**config.mk**
```make
export PLATFORM = asap7
export DESIGN_NAME = alu_sequencer
export DESIGN_NICKNAME = d
export VERILOG_FILES = /design/src/rtl/alu_sequencer.sv
export SDC_FILE = /design/constraint.sdc
export NUM_CORES = 1
export LEC_CHECK = 0
export BUFFER_PORTS_ARGS = -buffer_cell BUFx2_ASAP7_75t_R
export CELL_PAD_IN_SITES_DETAIL_PLACEMENT = 0
export CELL_PAD_IN_SITES_GLOBAL_PLACEMENT = 2
export CORE_MARGIN = 1
export CORE_UTILIZATION = 36
export CORNER = BC
export DETAILED_ROUTE_END_ITERATION = 12
export PLACE_DENSITY = 0.86
export SKIP_CTS_REPAIR_TIMING = 1
export SLEW_MARGIN = 15
export SYNTH_ARGS = -nofsm -noshare
export SYNTH_HDL_FRONTEND = slang
export SYNTH_SLANG_ARGS = --single-unit
```
**constraint.sdc**
```tcl
# times in ps, capacitances in fF
create_clock -name clk -period 341 [get_ports clk]
set_input_delay 34.1 -clock clk [delete_from_list [all_inputs] [get_ports clk]]
set_output_delay 34.1 -clock clk [all_outputs]
set_load 10 [all_outputs]
```
**src/rtl/alu_sequencer.sv**
```systemverilog
// Single-issue ALU sequencer: accepts an instruction, reads operands from an
// 8x16 register file, drives the ALU, waits for its result and writes it back.
module alu_sequencer #(
    parameter int unsigned TIMEOUT = 8,
    parameter int unsigned NREG    = 8
) (
    input  logic        clk,
    input  logic        rst,
    input  logic        instr_valid,
    output logic        instr_ready,
    input  logic [15:0] instr,
    input  logic [15:0] instr_imm,
    output logic        alu_en_in,
    output logic [15:0] alu_a,
    output logic [15:0] alu_b,
    output logic [2:0]  alu_func,
    input  logic        alu_en_out,
    input  logic [15:0] alu_result,
    output logic        done,
    output logic [2:0]  wb_addr,
    output logic [15:0] wb_data,
    output logic        err,
    input  logic [2:0]  dbg_addr,
    output logic [15:0] dbg_data
);

    localparam int unsigned DW = 16;
    localparam int unsigned AW = 3;
    localparam int unsigned FW = 3;
    localparam int unsigned CW = 8;

    typedef enum logic [1:0] {
        IDLE = 2'd0,
        EXEC = 2'd1,
        WB   = 2'd2
    } state_t;

    state_t          state_q, state_d;
    logic            ready_q, ready_d;
    logic            en_in_q, en_in_d;
    logic [DW-1:0]   a_q, a_d;
    logic [DW-1:0]   b_q, b_d;
    logic [FW-1:0]   func_q, func_d;
    logic [AW-1:0]   rd_q, rd_d;
    logic [CW-1:0]   cnt_q, cnt_d;
    logic [DW-1:0]   res_q, res_d;
    logic            done_q, done_d;
    logic [AW-1:0]   wb_addr_q, wb_addr_d;
    logic [DW-1:0]   wb_data_q, wb_data_d;
    logic            err_q, err_d;
    logic [DW-1:0]   regs_q [NREG];

    logic            accept_c;
    logic            timeout_c;
    logic            reg_we_c;
    logic [CW-1:0]   cnt_inc_c;
    logic [AW-1:0]   ra_c, rb_c;

    assign ra_c      = instr[9:7];
    assign rb_c      = instr[6:4];
    assign accept_c  = (state_q == IDLE) && instr_valid && ready_q;
    assign cnt_inc_c = cnt_q + CW'(1);
    assign timeout_c = (state_q == EXEC) && !alu_en_out && (cnt_inc_c == CW'(TIMEOUT));
    assign reg_we_c  = (state_q == WB) && (rd_q != '0);

    // State register
    always_ff @(posedge clk or posedge rst) begin
        if (rst) begin
            state_q <= IDLE;
        end else begin
            state_q <= state_d;
        end
    end

    // Next-state logic
    always_comb begin
        state_d = state_q;
        unique case (state_q)
            IDLE: if (accept_c) state_d = EXEC;
            EXEC: begin
                if (alu_en_out)     state_d = WB;
                else if (timeout_c) state_d = IDLE;
            end
            WB:      state_d = IDLE;
            default: state_d = IDLE;
        endcase
    end

    // Output and datapath next values
    always_comb begin
        ready_d   = (state_d == IDLE);
        en_in_d   = (state_d == EXEC);
        a_d       = a_q;
        b_d       = b_q;
        func_d    = func_q;
        rd_d      = rd_q;
        cnt_d     = cnt_q;
        res_d     = res_q;
        done_d    = 1'b0;
        wb_addr_d = wb_addr_q;
        wb_data_d = wb_data_q;
        err_d     = 1'b0;
        if (accept_c) begin
            func_d = instr[15:13];
            rd_d   = instr[12:10];
            a_d    = regs_q[ra_c];
            b_d    = instr[3] ? instr_imm : regs_q[rb_c];
            cnt_d  = '0;
        end
        if (state_q == EXEC) begin
            if (alu_en_out) begin
                res_d     = alu_result;
                done_d    = 1'b1;
                wb_addr_d = rd_q;
                wb_data_d = alu_result;
            end else begin
                cnt_d = cnt_inc_c;
                err_d = timeout_c;
            end
        end
    end

    // Datapath, output and register-file flops
    always_ff @(posedge clk or posedge rst) begin
        if (rst) begin
            ready_q   <= 1'b0;
            en_in_q   <= 1'b0;
            a_q       <= '0;
            b_q       <= '0;
            func_q    <= '0;
            rd_q      <= '0;
            cnt_q     <= '0;
            res_q     <= '0;
            done_q    <= 1'b0;
            wb_addr_q <= '0;
            wb_data_q <= '0;
            err_q     <= 1'b0;
            for (int i = 0; i < int'(NREG); i++) begin
                regs_q[i] <= '0;
            end
        end else begin
            ready_q   <= ready_d;
            en_in_q   <= en_in_d;
            a_q       <= a_d;
            b_q       <= b_d;
            func_q    <= func_d;
            rd_q      <= rd_d;
            cnt_q     <= cnt_d;
            res_q     <= res_d;
            done_q    <= done_d;
            wb_addr_q <= wb_addr_d;
            wb_data_q <= wb_data_d;
            err_q     <= err_d;
            if (reg_we_c) begin
                regs_q[rd_q] <= res_q;
            end
        end
    end

    assign instr_ready = ready_q;
    assign alu_en_in   = en_in_q;
    assign alu_a       = a_q;
    assign alu_b       = b_q;
    assign alu_func    = func_q;
    assign done        = done_q;
    assign wb_addr     = wb_addr_q;
    assign wb_data     = wb_data_q;
    assign err         = err_q;
    assign dbg_data    = (dbg_addr == '0) ? '0 : regs_q[dbg_addr];

endmodule

```
==> metrics.yaml <==
ys.flop_type: "DFFASRHQNx1"
vias_per_cell: 7.62
critPathMaxStageDelay_ps: 56
hold_end: "cnt_q[3]$_DFF_PP0_"
ys_ff_latch: 181
cp_cell_sequence: "NAND2x1 -> OA21x2 -> AO221x1 -> OA21x2 -> BUFx2"
synthArstFlopShare: 1.00
drc: 0
cts_sinks: 181
dp_cells: 1616
synth.most_common_cell: "NAND2x1"
critPathSlowestCell: "DFFASRHQNx1"
p_leak_nw: 97.5
hold_viol_final: 0
cts_tree: "done"
final.setup.tns_ps: 0
die_y_um: 23.7
crit_required_ps: 307
clk_transition_reported_paths_ps: 10
first_pass_iters: 4
yosysTopAreaCell: "DFFASRHQNx1"
syn_area_per_cell_um2: 0.136
fin_cells: 1682
io_pins: 129
wire_per_inst_um: 2.67
clock_latency_ps: 65
yosysSeqAreaShare: 0.406
slew_viol_final: 0
timing.max_cap.violations: 0
cp_num_buf_inv: 1
cts_max_level: 4
grt_usage: 0.0955
core-area_um2: 461
finalWirelength_um: 4490
grt_pass1_wl_um: 6480
rr_startpoint: "state_q[0]$_DFF_PP0_"
ant_nets: 0
row_count: 79
relSlewSlack: 0.538
area_growth_pct: 14.8
n_antenna_cell: 0
syn-cell-area_um2: 169
place_congestion: 0.579
cp.arrival_ps: 222
die_x_um: 23.7
worst_path_most_repeated_cell: "OA21x2"
layout.nets: 1566
portBuffers: 125
crit_type: "flip-flop to primary output"
holdPathStages: 4
setup_viol: 0
grt_pass1_vias: 10700
grt_max_degree: 61
period_share: 0.751
r2r_end: "rd_q[0]$_DFFE_PP0P_"
crit_fanout: 4
clock.fmax_mhz: 3900
dpl.hpwl_um: 3020
netlist.area_leader.share: 0.406
worst-path-stages: 5
reg2regPathDepth: 5
hp-start: "alu_en_out"
synth_common_cells: "NAND2x1 (241), DFFASRHQNx1 (181), OA21x2 (167)"
p_per_area_mw_per_mm2: 25300
drtIter0Drc: 302
drive_above_1_share: 0.396
rsz0062_at_grt: "false"
status: "completed"
tightest_slew_ps: 148
post_synth_inst_count: 1239
cts-root-buf: "BUFx8"
finalClockSkew_ps: 10.4
grt_overflow: 0
ys_top_cells_by_area: "DFFASRHQNx1 (41%), NAND2x1 (12%), OA21x2 (10%)"
fin_crit_ps: 256
fill_cells: 2376
yosys_warnings: 1
critical_path.top_delay_family: "flip-flops"
cp-start-kind: "flip-flop"
hold_path.class: "input port to flip-flop"
numCtsBuffers: 17
rrSetupSlack_ps: 85
irDropWorstVdd_v: 0.00718
end_kind: "primary output"
ys_types: 34
initial_utilization: 0.367
cts_max_path_buffers: 2
num_vias: 12800
die-area_um2: 560
how the worst max path moves through the flow:
stage,start,end,slack (ps)
finish,regs_q[65]$_DFFE_PP0P_,dbg_data[1],85
global route,state_q[0]$_DFF_PP0_,rd_q[0]$_DFFE_PP0P_,77
CTS,state_q[0]$_DFF_PP0_,rd_q[0]$_DFFE_PP0P_,84
detailed placement,instr[4],alu_b[6]$_DFFE_PP0P_,87
global placement,instr[8],alu_a[5]$_DFFE_PP0P_,89
floorplan,rst,alu_a[0]$_DFFE_PP0P_,141
layout by cell type (no fill, tap or decap), types with 19 or more instances in the layout:
cell / instances
OR3x1: 36
AO221x1: 27
NAND2x1: 241
TIEHIx1: 181
INVx1: 140
AND3x1: 45
DFFASRHQNx1: 181
OAI21x1: 19
OR2x2: 22
BUFx2: 160
OA31x2: 28
AO21x1: 20
OA21x2: 167
OA211x2: 108
AND2x2: 33
stage by stage:
step | utilization | worst slack, ps | area [um2] | hold slack, ps | power [mW]
final | 0.421 | 84.8 | 194 | 4.88 | 4.91
after global routing | 0.421 | 76.8 | 194 | 2.02 | 5.07
after CTS | 0.415 | 83.5 | 191 | -9.44 | 4.92
after detailed placement | 0.400 | 86.9 | 184 | 47.2 | 4.01
after global placement | 0.400 | 88.5 | 184 | 46.7 | 4.00
after floorplan | - | 141 | 177 | 45.3 | 3.66
cells by family after synthesis:
| kind of cell | share of synthesized area |
|---|---|
| compound gates | 0.293 |
| buf+inv | 0.0883 |
| simple gates | 0.212 |
| flops | 0.406 |
| other cells | 0.000259 |
power breakdown:
part,internal [mW],leakage [nW],total [mW],switching [mW]
Clock,0.553,6.97,0.904,0.350
Combinational,0.990,69.6,2.27,1.28
Sequential,1.33,20.9,1.74,0.409
Total,2.88,97.5,4.91,2.04
registers in the layout (all words and copies together), names as in the netlist:
register,flops
wb_addr,3
alu_b,16
rd_q,3
alu_a,16
wb_data,16
instr_ready,1
state_q,1
regs_q,112
err,1
done,1
alu_func,3
cnt_q,8
metal layers:
metal / part of all wire / wire, um / GRT usage / vias up
M1: - / - / - / 4601
M5: 0.023 / 101 / 0.0215 / 4
M7: 0.00045 / 2 / 0 / -
M2: 0.41 / 1840 / 0.234 / 7387
M6: 0 / 0 / 0 / 2
M3: 0.48 / 2150 / 0.188 / 723
M4: 0.086 / 387 / 0.0250 / 104
cell type report:
class / count / area, um2 / area share
multi-input cells: 806 / 85.4 / 0.440
repair buffers: 179 / 13.7 / 0.0706
well taps: 158 / 4.61 / 0.0238
inverters: 145 / 6.47 / 0.0334
clock buffers: 23 / 6.43 / 0.0332
flip-flops and latches: 181 / 68.6 / 0.354
clock inverters: 9 / 0.773 / 0.00399
tie cells: 181 / 7.92 / 0.0408
worst register-to-register path: stages, from the launching register on:
cell	delay, ps
DFFASRHQNx1	72
INVx3	19
OR4x2	73
BUFx3	45
OR2x2	25
OA21x2	12
Power figures use the tool's default switching activity.
